<file path="src/rtl/rv32_pkg.sv">
// Shared RV32 definitions: datapath width, reset vector default, fetch FSM
// state encoding and small PC helpers.
package rv32_pkg;

    localparam int unsigned XLEN = 32;
    localparam logic [XLEN-1:0] RESET_PC_DEFAULT = 32'h0000_0000;

    typedef enum logic [1:0] {
        FETCH_IDLE  = 2'd0,
        FETCH_REQ   = 2'd1,
        FETCH_WAIT  = 2'd2,
        FETCH_FLUSH = 2'd3
    } fetch_state_e;

    function automatic logic [XLEN-1:0] word_align(input logic [XLEN-1:0] addr);
        return {addr[XLEN-1:2], 2'b00};
    endfunction

    // Sequential successor; wraps modulo 2^32.
    function automatic logic [XLEN-1:0] seq_pc(input logic [XLEN-1:0] pc);
        return pc + 32'd4;
    endfunction

endpackage

</file>
<file path="src/rtl/fetch_buf.sv">
// One-entry fetch output register: loaded from the memory response, drained
// by decode, cleared by a redirect.
module fetch_buf
    import rv32_pkg::*;
(
    input  logic            clk,
    input  logic            rst,
    input  logic            clear,
    input  logic            load,
    input  logic [XLEN-1:0] load_pc,
    input  logic [XLEN-1:0] load_instr,
    input  logic            ready,
    output logic            valid,
    output logic [XLEN-1:0] pc,
    output logic [XLEN-1:0] instr
);

    always_ff @(posedge clk or negedge rst) begin
        if (!rst) begin
            valid <= 1'b0;
        end else if (clear) begin
            valid <= 1'b0;
        end else if (load) begin
            valid <= 1'b1;
        end else if (valid && ready) begin
            valid <= 1'b0;
        end
    end

    // Payload only moves on a load, so it stays put while decode stalls.
    always_ff @(posedge clk or negedge rst) begin
        if (!rst) begin
            pc    <= '0;
            instr <= '0;
        end else if (load && !clear) begin
            pc    <= load_pc;
            instr <= load_instr;
        end
    end

endmodule

</file>
<file path="src/rtl/fetch_ctrl.sv">
// Instruction fetch controller: one outstanding imem request, a one-entry
// output buffer toward decode, and redirect handling with response flushing.
module fetch_ctrl
    import rv32_pkg::*;
#(
    parameter logic [XLEN-1:0] RESET_PC = RESET_PC_DEFAULT
) (
    input  logic            clk,
    input  logic            rst,
    input  logic            redirect_valid,
    input  logic [XLEN-1:0] redirect_pc,
    output logic            imem_req_valid,
    input  logic            imem_req_ready,
    output logic [XLEN-1:0] imem_req_addr,
    input  logic            imem_rsp_valid,
    input  logic [XLEN-1:0] imem_rsp_data,
    output logic            if_valid,
    output logic [XLEN-1:0] if_pc,
    output logic [XLEN-1:0] if_instr,
    input  logic            if_ready
);

    fetch_state_e    state;
    fetch_state_e    state_next;
    logic [XLEN-1:0] fetch_pc;
    logic [XLEN-1:0] req_pc;
    logic            buf_free;
    logic            req_fire;
    logic            load_buf;

    // Nothing loads the buffer while in REQ, so once the request is raised
    // buf_free stays true and the request holds until accepted.
    assign buf_free      = !if_valid || if_ready;
    assign imem_req_addr = fetch_pc;

    always_ff @(posedge clk or negedge rst) begin
        if (!rst) begin
            state <= FETCH_IDLE;
        end else begin
            state <= state_next;
        end
    end

    always_comb begin
        state_next     = state;
        imem_req_valid = 1'b0;
        req_fire       = 1'b0;
        load_buf       = 1'b0;
        case (state)
            FETCH_IDLE: begin
                state_next = FETCH_REQ;
            end
            FETCH_REQ: begin
                imem_req_valid = buf_free;
                req_fire       = buf_free && imem_req_ready;
                if (req_fire) begin
                    state_next = redirect_valid ? FETCH_FLUSH : FETCH_WAIT;
                end
            end
            FETCH_WAIT: begin
                if (imem_rsp_valid) begin
                    load_buf   = !redirect_valid;
                    state_next = FETCH_REQ;
                end else if (redirect_valid) begin
                    state_next = FETCH_FLUSH;
                end
            end
            FETCH_FLUSH: begin
                // The stale response is the only thing in flight; drop it.
                if (imem_rsp_valid) begin
                    state_next = FETCH_REQ;
                end
            end
            default: begin
                state_next = FETCH_IDLE;
            end
        endcase
    end

    always_ff @(posedge clk or negedge rst) begin
        if (!rst) begin
            fetch_pc <= RESET_PC;
        end else if (redirect_valid) begin
            fetch_pc <= word_align(redirect_pc);
        end else if (load_buf) begin
            fetch_pc <= seq_pc(req_pc);
        end
    end

    always_ff @(posedge clk or negedge rst) begin
        if (!rst) begin
            req_pc <= '0;
        end else if (req_fire && !redirect_valid) begin
            req_pc <= fetch_pc;
        end
    end

    fetch_buf u_fetch_buf (
        .clk        (clk),
        .rst        (rst),
        .clear      (redirect_valid),
        .load       (load_buf),
        .load_pc    (req_pc),
        .load_instr (imem_rsp_data),
        .ready      (if_ready),
        .valid      (if_valid),
        .pc         (if_pc),
        .instr      (if_instr)
    );

endmodule
</file>
<file path="config.mk">
export PLATFORM = asap7
export DESIGN_NAME = fetch_ctrl
export DESIGN_NICKNAME = d
export VERILOG_FILES = /design/src/rtl/rv32_pkg.sv /design/src/rtl/fetch_buf.sv /design/src/rtl/fetch_ctrl.sv
export SDC_FILE = /design/constraint.sdc
export NUM_CORES = 1
export LEC_CHECK = 0
export ABC_CLOCK_PERIOD_IN_PS = 622
export CAP_MARGIN = 20
export CORE_ASPECT_RATIO = 0.5
export CORE_MARGIN = 1
export CORE_UTILIZATION = 25
export CORNER = TC
export CTS_CLUSTER_SIZE = 20
export DETAILED_ROUTE_END_ITERATION = 6
export DONT_BUFFER_PORTS = 1
export GPL_TIMING_DRIVEN = 0
export REMOVE_ABC_BUFFERS = 1
export SLEW_MARGIN = 20
export SYNTH_ARGS = -nofsm -noshare
export SYNTH_HDL_FRONTEND = slang
export SYNTH_SLANG_ARGS = --single-unit
</file>
<file path="constraint.sdc">
# times in ps, capacitances in fF
create_clock -name clk -period 622 [get_ports clk]
set_input_delay 93.3 -clock clk [delete_from_list [all_inputs] [get_ports clk]]
set_output_delay 93.3 -clock clk [all_outputs]
set_load 2 [all_outputs]
</file>
# Word-level counts from Yosys, hierarchy flattened
# Index checks and enable logic that the tools add are counted.
# word_totals
regBits	131
input_bits	70
output_inout_bits	98
mem_bits_ro	0
mem_count	0
ram_bits	0
wordCells	39
latchBits	0
# op_classes
n_mux	15
n_mul	0
n_div	0
n_shift	0
bitwise	0
n_lt_le_gt_ge	0
n_reduce_logical	11
n_eq_ne	6
add_sub_neg	1
# ops
op	n
two-way mux 32 bit	2
adder 32 x 3 -> 32 bit (second input constant)	1
two-way mux 1 bit	8
two-way mux 2 bit	4
one-hot mux 2 bit (4 select lines)	1
equality test 2 bit (second input constant)	2
logical AND 1 bit	4
!= test 2 bit (second input constant)	2
!= test 3 bit (second input constant)	1
AND reduction 3 bit	1
nonzero test 3 bit	1
equality test 2 x 1 -> 1 bit (second input constant)	1
zero test 1 bit	2
zero test 2 bit	1
nonzero test 2 bit	1
logical OR 1 bit	1

# Logic depth before layout (Yosys ltp)
# Gate-level depths: netlist of the first run.
# logic_depth
word_depth	5
ltp_mapped	8

# By module
# A second synthesis of the first run with hierarchy kept.
# hier_totals
cells_unflattened	633
hier_area_um2	94.551
# by_module_without_submodules
module	cells_per_inst	n_inst	seq_area_each_um2	area_per_inst_um2
fetch_ctrl	350	1	25.019	51.045
fetch_buf	283	1	24.640	43.507

# Worst setup path after synthesis of the first run
# No wires, ideal clock.
# synth_path
path_type	register to register
start	register req_pc[4]
end	register fetch_pc[29], in the netlist imem_req_addr[29]
period_less_slack_ps	332.8
arrival_time_ps	311.5
required_time_ps	600.7
stages_incl_launch_ff	8
setup_time_ps	21.3
path_slack_ps	289.2
path_cell_list	DFFASRHQNx1 > OR5x1 > BUFx3 > OR4x1 > BUFx6f > OR4x1 > XOR2x2 > AO221x1
# synth_via
elab_chain_cells	3
# synth_lines
element	line	rtl
from (decl)	fetch_ctrl.sv:26	logic [XLEN-1:0] req_pc;
from (signal assigned)	fetch_ctrl.sv:94	req_pc <= fetch_pc;
adder 32 x 3 -> 32 bit	rv32_pkg.sv:21	return pc + 32'd4;
two-way mux 32 bit	fetch_ctrl.sv:85	end else if (load_buf) begin
two-way mux 32 bit	fetch_ctrl.sv:83	end else if (redirect_valid) begin
to (signal assigned)	fetch_ctrl.sv:84	fetch_pc <= word_align(redirect_pc);
to (signal assigned)	fetch_ctrl.sv:86	fetch_pc <= seq_pc(req_pc);
to (decl)	fetch_ctrl.sv:25	logic [XLEN-1:0] fetch_pc;
# Every way passes these cells. The select of a mux whose other input is x is not followed.
# A chain may end at the register's enable or synchronous reset.

# Worst setup path after layout of the first run
# layout_path
start	register state[1]
end	register fetch_pc[27], in the netlist imem_req_addr[27]
# layout_via
elab_chain_cells	3
# layout_lines
element	line	rtl
from (decl)	fetch_ctrl.sv:23	fetch_state_e state;
from (signal assigned)	fetch_ctrl.sv:40	state <= state_next;
equality test 2 bit	fetch_ctrl.sv:49	case (state)
two-way mux 1 bit	fetch_ctrl.sv:49	
nonzero test 2 bit (no line)	-	
# Every way passes these cells.

==> load_flow_metrics.sql, run 1 <==
INSERT INTO impl_metrics (metric_group, metric, value, unit) VALUES
('timing', 'period_needed', '414', 'ps'),
('power_and_ir_drop', 'power_density', '9290', 'nW/um^2'),
('layout', 'area_growth', '18.0', '%'),
('timing', 'final_min_period_over_clock_period', '0.666', ''),
('place', 'finalWeightedCongestion', '0.544', ''),
('cts', 'cts-hold-fix-buffers', '4', ''),
('cts', 'worst_skew_pair.late_latency', '78', 'ps'),
('synthesis', 'post-synth-top-area-fraction', '0.531', ''),
('synthesis', 'synth-xor-area-share', '0.0274', ''),
('die', 'die_area', '460', 'um^2'),
('drt', 'wire_per_inst', '2.52', 'um'),
('grt', 'grt_remaining_overflow', '0', ''),
('layout', 'post_route_cells_drive_above_1_share', '0.218', ''),
('cts', 'cts_max_level', '4', ''),
('power_and_ir_drop', 'p_switching', '0.000346', 'W'),
('timing', 'final.setup.tns', '0', 'ps'),
('critical_path', 'worst_ep_required_time', '677', 'ps'),
('worst_hold_path', 'classification_of_the_worst_slack_hold_path', 'in2reg', ''),
('power_and_ir_drop', 'switching_part_of_the_total_power', '0.337', ''),
('timing', 'drv_slew', '0', ''),
('synthesis', 'netlist.top_cell.by_area', 'DFFASRHQNx1_ASAP7_75t_R', ''),
('drt', 'num_vias', '6381', ''),
('die', 'core', '369', 'um^2'),
('outcome', 'run_status', 'finished clean', ''),
('power_and_ir_drop', 'internal_power_consumption', '0.000680', 'W'),
('grt', 'grt_start_max_net_pins', '72', ''),
('synthesis', 'synth_area_per_cell', '0.145', 'um^2'),
('power_and_ir_drop', 'peak_supply_drop', '0.00290', 'V'),
('die', 'row_count', '50', ''),
('cts', 'num_cts_buffers', '17', ''),
('layout', 'layout.nets', '831', ''),
('job', 'max_cap_viol_count', '0', ''),
('power_and_ir_drop', 'leakage', '76.0', 'nW'),
('cts', 'clk_pin_slew', '13', 'ps'),
('timing', 'grt_setup_unrepaired', 'no', ''),
('synthesis', 'post_synth_inst_count', '643', ''),
('layout', 'filler_cell_count', '1637', ''),
('synthesis', 'synth.top_cells.by_count', '131 x DFFASRHQNx1_ASAP7_75t_R, 111 x INVx1_ASAP7_75t_R, 76 x OA21x2_ASAP7_75t_R, 71 x NAND2x1_ASAP7_75t_R, 47 x BUFx2_ASAP7_75t_R', ''),
('synthesis', 'ys_types', '26', ''),
('layout', 'antenna-diode-count', '0', ''),
('synthesis', 'synth_comb_area_leader', 'compound AO/OA/AOI/OAI gates', ''),
('critical_path', 'timing.setup.critical_path_class', 'reg2reg', ''),
('synthesis', 'synth_most_common_cell', 'DFFASRHQNx1_ASAP7_75t_R', ''),
('place', 'port-buffer-count', '0', ''),
('grt', 'wire_length_of_the_first_global_routing_pass', '3360', 'um'),
('critical_path', 'path_max_fanout', '21', ''),
('synthesis', 'yosysWarnings', '1', ''),
('timing', 'measured_slew_at_the_worst_slew_check_pin', '139', 'ps'),
('critical_path', 'worstPathArrival', '469', 'ps'),
('drt', 'post_drt_via_cell_ratio', '7.09', ''),
('die', 'ios', '168', ''),
('grt', 'vias_in_the_first_global_route', '5826', ''),
('synthesis', 'synthesis_stage_register_bit_count', '131', ''),
('timing', 'clock_skew', '6.64', 'ps'),
('synthesis', 'netlist_area', '93.5', 'um^2'),
('timing', 'report.final.hold_viol_count', '0', ''),
('cts', 'postCtsSetupBuffers', '0', ''),
('cts', 'clock-sinks', '131', ''),
('synthesis', 'synthArstFlopShare', '1.00', ''),
('timing', 'layout_setup_ws', '208', 'ps'),
('grt', 'globalRouteTotalUtil', '0.0591', ''),
('synthesis', 'synth_compound_area_frac', '0.180', ''),
('synthesis', 'synthFlopType', 'DFFASRHQNx1_ASAP7_75t_R', ''),
('timing', 'clock.fmax', '2.41', 'GHz'),
('place', 'dp_hpwl', '1550', 'um'),
('timing', 'finalSetupViolations', '0', ''),
('die', 'floorplan.initialDensity', '0.254', ''),
('cts', 'cts_root_cell', 'BUFx8_ASAP7_75t_R', ''),
('drt', 'ant_nets', '0', ''),
('synthesis', 'synth-adder-area-share', '0', ''),
('power_and_ir_drop', 'pwr-share-seq', '0.402', '');
## layer usage
metal / part of all wire / up-vias / track usage / routed length (um)
M6: 0 / 0 / 0 / 0
M4: 0.068 / 189 / 0.0193 / 154
M5: 0.11 / 2 / 0.0361 / 260
M1: - / 2197 / - / -
M3: 0.49 / 394 / 0.120 / 1110
M2: 0.33 / 3599 / 0.115 / 747
M7: 0 / - / 0 / 0
## path summary, 6_finish.rpt
path                           startpoint                    end  cells past startpoint
max                              state[1]      imem_req_addr[27]                     10
max in group asynchronous             rst  u_fetch_buf.instr[20]                      3
min                        imem_rsp_valid               state[1]                      1
max reg2reg                      state[1]      imem_req_addr[27]                     10
min reg2reg                      state[1]               state[1]                      1
min in group asynchronous             rst     u_fetch_buf.pc[19]                      1
## per-stage QoR
step	hold WS [ps]	cells	cell area, um^2	util
2_1_floorplan	62.2	722	95.3	-
3_3_place_gp	65.2	848	99.0	0.268
3_5_place_dp	67.5	862	102	0.277
4_1_cts	8.74	898	110	0.297
5_1_grt	6.85	900	110	0.299
6_report	9.70	900	110	0.299
## sequential cells by signal, indices dropped and copies added (netlist names)
signal / flops
imem_req_addr: 32
req_pc: 32
u_fetch_buf.instr: 32
u_fetch_buf.pc: 32
state: 2
u_fetch_buf.valid: 1
## critical path: stages, from the launching register on
cell                     delay (ps)
DFFASRHQNx1_ASAP7_75t_R          75
INVx1_ASAP7_75t_R                21
AND3x1_ASAP7_75t_R               52
BUFx6f_ASAP7_75t_R               33
BUFx6f_ASAP7_75t_R               23
AND2x2_ASAP7_75t_R               46
BUFx6f_ASAP7_75t_R               34
BUFx12f_ASAP7_75t_R              26
BUFx12f_ASAP7_75t_R              23
AND3x1_ASAP7_75t_R               26
AO221x1_ASAP7_75t_R              20
## power groups by stage
stage | clock (W) | sequential (W) | combinational [W]
finish | 0.000335 | 0.000412 | 0.000278
detailed placement | 0 | 0.000417 | 0.000271
global route | 0.000348 | 0.000418 | 0.000292
CTS | 0.000339 | 0.000413 | 0.000279
global placement | 0 | 0.000416 | 0.000264
floorplan | 0 | 0.000407 | 0.000237
## kinds of logic after synthesis
| logic type | after synthesis |
|---|---|
| XOR/XNOR | 16 |
| other | 1 |
| buffers and inverters | 162 |
| AO/OA/AOI/OAI | 158 |
| flip-flops | 131 |
| AND/OR/NAND/NOR | 175 |
## final cells by class
type                            count  area, um^2  area share
Sequential cell                   131        49.7       0.450
Multi-Input combinational cell    349        35.0       0.317
Tie cell                          131        5.73      0.0519
Clock buffer                       19        5.72      0.0518
Inverter                          111        4.87      0.0441
Timing Repair Buffer               20        4.07      0.0369
Tap cell                          126        3.67      0.0333
Clock inverter                     13        1.60      0.0145
## placed cells by master, fill, tap and decap left out
master                    instances
AND2x2_ASAP7_75t_R                5
AND3x1_ASAP7_75t_R               43
AO21x1_ASAP7_75t_R               42
AO221x1_ASAP7_75t_R              13
AO222x2_ASAP7_75t_R               4
AO22x1_ASAP7_75t_R                1
AOI211x1_ASAP7_75t_R              1
BUFx10_ASAP7_75t_R                2
BUFx12f_ASAP7_75t_R               4
BUFx16f_ASAP7_75t_R              21
BUFx2_ASAP7_75t_R                 3
BUFx6f_ASAP7_75t_R                7
BUFx8_ASAP7_75t_R                 2
CKINVDCx5p33_ASAP7_75t_R          2
DFFASRHQNx1_ASAP7_75t_R         131
INVx1_ASAP7_75t_R               110
INVx2_ASAP7_75t_R                 1
INVx3_ASAP7_75t_R                 4
INVx4_ASAP7_75t_R                 3
INVx5_ASAP7_75t_R                 4
NAND2x1_ASAP7_75t_R              71
NOR2x1_ASAP7_75t_R                7
OA211x2_ASAP7_75t_R               7
OA21x2_ASAP7_75t_R               76
OA22x2_ASAP7_75t_R                3
OAI21x1_ASAP7_75t_R              11
OR2x2_ASAP7_75t_R                 5
OR3x1_ASAP7_75t_R                27
OR4x1_ASAP7_75t_R                14
OR5x1_ASAP7_75t_R                 3
TIEHIx1_ASAP7_75t_R             131
XNOR2x2_ASAP7_75t_R               4
XOR2x2_ASAP7_75t_R               12
No activity file was read; power rests on OpenSTA's default activity.
==> run 2, diff against run 1 <==
--- a/config.mk
+++ b/config.mk
@@ -5,7 +5,7 @@
 export SDC_FILE = /design/constraint.sdc
 export NUM_CORES = 1
 export LEC_CHECK = 0
-export ABC_CLOCK_PERIOD_IN_PS = 622
+export ABC_CLOCK_PERIOD_IN_PS = 410
 export CAP_MARGIN = 20
 export CORE_ASPECT_RATIO = 0.5
 export CORE_MARGIN = 1
==> constraint.sdc (replaced) <==
# times in ps, capacitances in fF
create_clock -name clk -period 410 [get_ports clk]
set_input_delay 61.5 -clock clk [delete_from_list [all_inputs] [get_ports clk]]
set_output_delay 61.5 -clock clk [all_outputs]
set_load 2 [all_outputs]
==> run 2 against run 1 <==
Against the previous run:
- sequential power is 52% higher
- power rose by 53%
- combinational power grew 56%
- via count increased by 4.0%
- setup slack worse by 190 ps
- worst hold slack worse by 4.4 ps
- clock skew is 0.37 ps higher
- clock power grew 52%
- die area is the same
- count of clock-buffer cells in the layout unchanged
- sequential share of layout area fell by 2.0 points
- critical path type unchanged
- largest cell class unchanged
- largest power group unchanged
==> load_flow_metrics.sql, run 2 (same netlist as run 1, synthesis figures left out) <==
INSERT INTO impl_metrics (metric_group, metric, value, unit) VALUES
('power_and_ir_drop', 'finalPower', '0.00157', 'W'),
('die', 'die_width', '29.4', 'um'),
('power_and_ir_drop', 'power.share.combinational', '0.277', ''),
('place', 'dp_hpwl', '1550', 'um'),
('layout', 'post_route_cells_drive_above_1_share', '0.284', ''),
('cts', 'cts_max_level', '4', ''),
('critical_path', 'max_stage_delay', '89', 'ps'),
('place', 'place_ws', '-0.773', 'ps'),
('drt', 'wire_per_inst', '2.35', 'um'),
('timing', 'period_needed', '395', 'ps'),
('die', 'core', '369', 'um^2'),
('worst_hold_path', 'classification_of_the_worst_slack_hold_path', 'in2reg', ''),
('critical_path', 'worst_path_max_delay_cell', 'DFFASRHQNx1_ASAP7_75t_R', ''),
('grt', 'wire_length_of_the_first_global_routing_pass', '3410', 'um'),
('grt', 'globalRouteTotalUtil', '0.0594', ''),
('power_and_ir_drop', 'power_density', '13600', 'nW/um^2'),
('critical_path', 'cp_launch_type', 'register', ''),
('power_and_ir_drop', 'internal_power_consumption', '0.00104', 'W'),
('die', 'floorplan.initialDensity', '0.254', ''),
('power_and_ir_drop', 'leakage', '81.2', 'nW'),
('drt', 'num_vias', '6635', ''),
('layout', 'most_frequent_cells_in_the_layout', '131 x DFFASRHQNx1_ASAP7_75t_R, 131 x TIEHIx1_ASAP7_75t_R, 110 x INVx1_ASAP7_75t_R', ''),
('grt', 'grt_remaining_overflow', '0', ''),
('die', 'die_area', '460', 'um^2'),
('critical_path', 'worst_ep_required_time', '467', 'ps'),
('critical_path', 'cp-startpoint', 'req_pc[2]', ''),
('drt', 'drt-pass1-iter-count', '4', ''),
('critical_path', 'worstPathArrival', '452', 'ps'),
('grt', 'grt_start_max_net_pins', '132', ''),
('die', 'ios', '168', ''),
('critical_path', 'critical_path.reg2reg.startpoint', 'req_pc[2]', ''),
('layout', 'area_growth', '23.6', '%'),
('timing', 'drv_slew', '0', ''),
('power_and_ir_drop', 'peak_supply_drop', '0.00441', 'V'),
('grt', 'vias_in_the_first_global_route', '6223', ''),
('critical_path', 'reg2reg_depth', '6', ''),
('timing', 'measured_slew_at_the_worst_slew_check_pin', '137', 'ps'),
('place', 'port-buffer-count', '0', ''),
('drt', 'drc', '0', ''),
('cts', 'max-clock-path-buffers', '2', ''),
('timing', 'final_min_period_over_clock_period', '0.963', ''),
('job', 'max_cap_viol_count', '0', ''),
('critical_path', 'timing.setup.critical_path_class', 'reg2reg', ''),
('drt', 'initialDrtViolationCount', '199', ''),
('cts', 'cts_root_cell', 'BUFx8_ASAP7_75t_R', ''),
('critical_path', 'capture_point_of_the_worst_path', 'imem_req_addr[29]', ''),
('critical_path', 'reg2reg_to', 'imem_req_addr[29]', ''),
('drt', 'wl', '2270', 'um'),
('outcome', 'run_status', 'finished clean', ''),
('timing', 'report.final.hold_viol_count', '0', ''),
('critical_path', 'path_max_fanout', '10', ''),
('layout', 'layout.nets', '898', ''),
('drt', 'ant_nets', '0', ''),
('power_and_ir_drop', 'clock_power_share', '0.324', ''),
('cts', 'cts_tree', 'done', ''),
('timing', 'whs', '5.29', 'ps'),
('critical_path', 'cp-end-kind', 'register', ''),
('layout', 'final_core_utilization', '0.313', ''),
('timing', 'clock_skew', '7.01', 'ps'),
('cts', 'postCtsSetupBuffers', '0', ''),
('critical_path', 'crit_path_cell_trace', 'OR5x1 -> OR4x2 -> OR4x1 -> XOR2x2 -> AO221x1 -> BUFx2', ''),
('place', 'finalWeightedCongestion', '0.544', ''),
('die', 'row_count', '50', ''),
('cts', 'num_cts_buffers', '17', ''),
('power_and_ir_drop', 'switching_part_of_the_total_power', '0.337', ''),
('cts', 'clk_pin_slew', '14', 'ps'),
('timing', 'clock.fmax', '2.53', 'GHz'),
('drt', 'post_drt_via_cell_ratio', '6.86', ''),
('power_and_ir_drop', 'p_switching', '0.000529', 'W'),
('critical_path', 'r2r_slack', '15', 'ps'),
('cts', 'clock-sinks', '131', ''),
('timing', 'finalSetupViolations', '0', ''),
('power_and_ir_drop', 'pwr-share-seq', '0.398', ''),
('die', 'die-height', '15.7', 'um'),
('layout', 'antenna-diode-count', '0', ''),
('cts', 'worst_skew_pair.late_latency', '78', 'ps'),
('timing', 'layout_setup_ws', '15.2', 'ps'),
('timing', 'grt_setup_unrepaired', 'no', ''),
('timing', 'slew_headroom', '0.572', '');
run 2: final cells by class:
cell class | count | area [um^2]
clock inverters | 13 | 1.60
tie cells | 131 | 5.73
well taps | 126 | 3.67
multi-input cells | 349 | 35.1
clock buffers | 19 | 5.72
inverters | 111 | 4.87
repair buffers | 87 | 9.19
flip-flops and latches | 131 | 49.7
fillers | 1628 | 253
run 2: repair_timing:
item	in CTS	in global routing
setup endpoints to repair	2	6
hold buffers	65	6
hold endpoints to repair	187	10
run 2: stage by stage:
stage          TNS (ps)  cell area [um^2]  instances
2_1_floorplan     -5435              95.3        722
3_3_place_gp     -15505              99.0        848
3_5_place_dp     -0.773               102        862
4_1_cts               0               114        959
5_1_grt               0               116        967
6_report              0               116        967
run 2: worst min-delay path by stage:
| stage | to | from | depth (start not counted) |
|---|---|---|---|
| after floorplan | imem_req_addr[0] | rst | 0 |
| after CTS | imem_req_addr[23] | redirect_valid | 1 |
| after detailed placement | u_fetch_buf.pc[30] | rst | 0 |
| final | imem_req_addr[18] | redirect_pc[18] | 2 |
| after global routing | imem_req_addr[26] | redirect_pc[26] | 2 |
| after global placement | u_fetch_buf.pc[30] | rst | 0 |
run 2: power groups by stage:
stage	combinational (W)	sequential, W	clock [W]
floorplan	0.000360	0.000618	0
global placement	0.000401	0.000631	0
detailed placement	0.000411	0.000633	0
CTS	0.000435	0.000627	0.000515
global route	0.000458	0.000635	0.000529
finish	0.000435	0.000626	0.000510
run 2: metal layers:
| metal | vias up | global-route usage | routed length, um |
|---|---|---|---|
| M1 | 2331 | - | - |
| M2 | 3723 | 0.114 | 743 |
| M3 | 392 | 0.130 | 1190 |
| M4 | 185 | 0.0175 | 139 |
| M5 | 4 | 0.0279 | 197 |
| M6 | 0 | 0 | 0 |
| M7 | - | 0 | 0 |
run 2: critical path, delay by kind of cell, from the launching register on:
kind	cells	cell delay, ps
xor gates and xnor gates	1	35
AOI/OAI and AO/OA	1	25
buffers and inverters	1	19
DFF	1	89
and+or+nand+nor	3	201
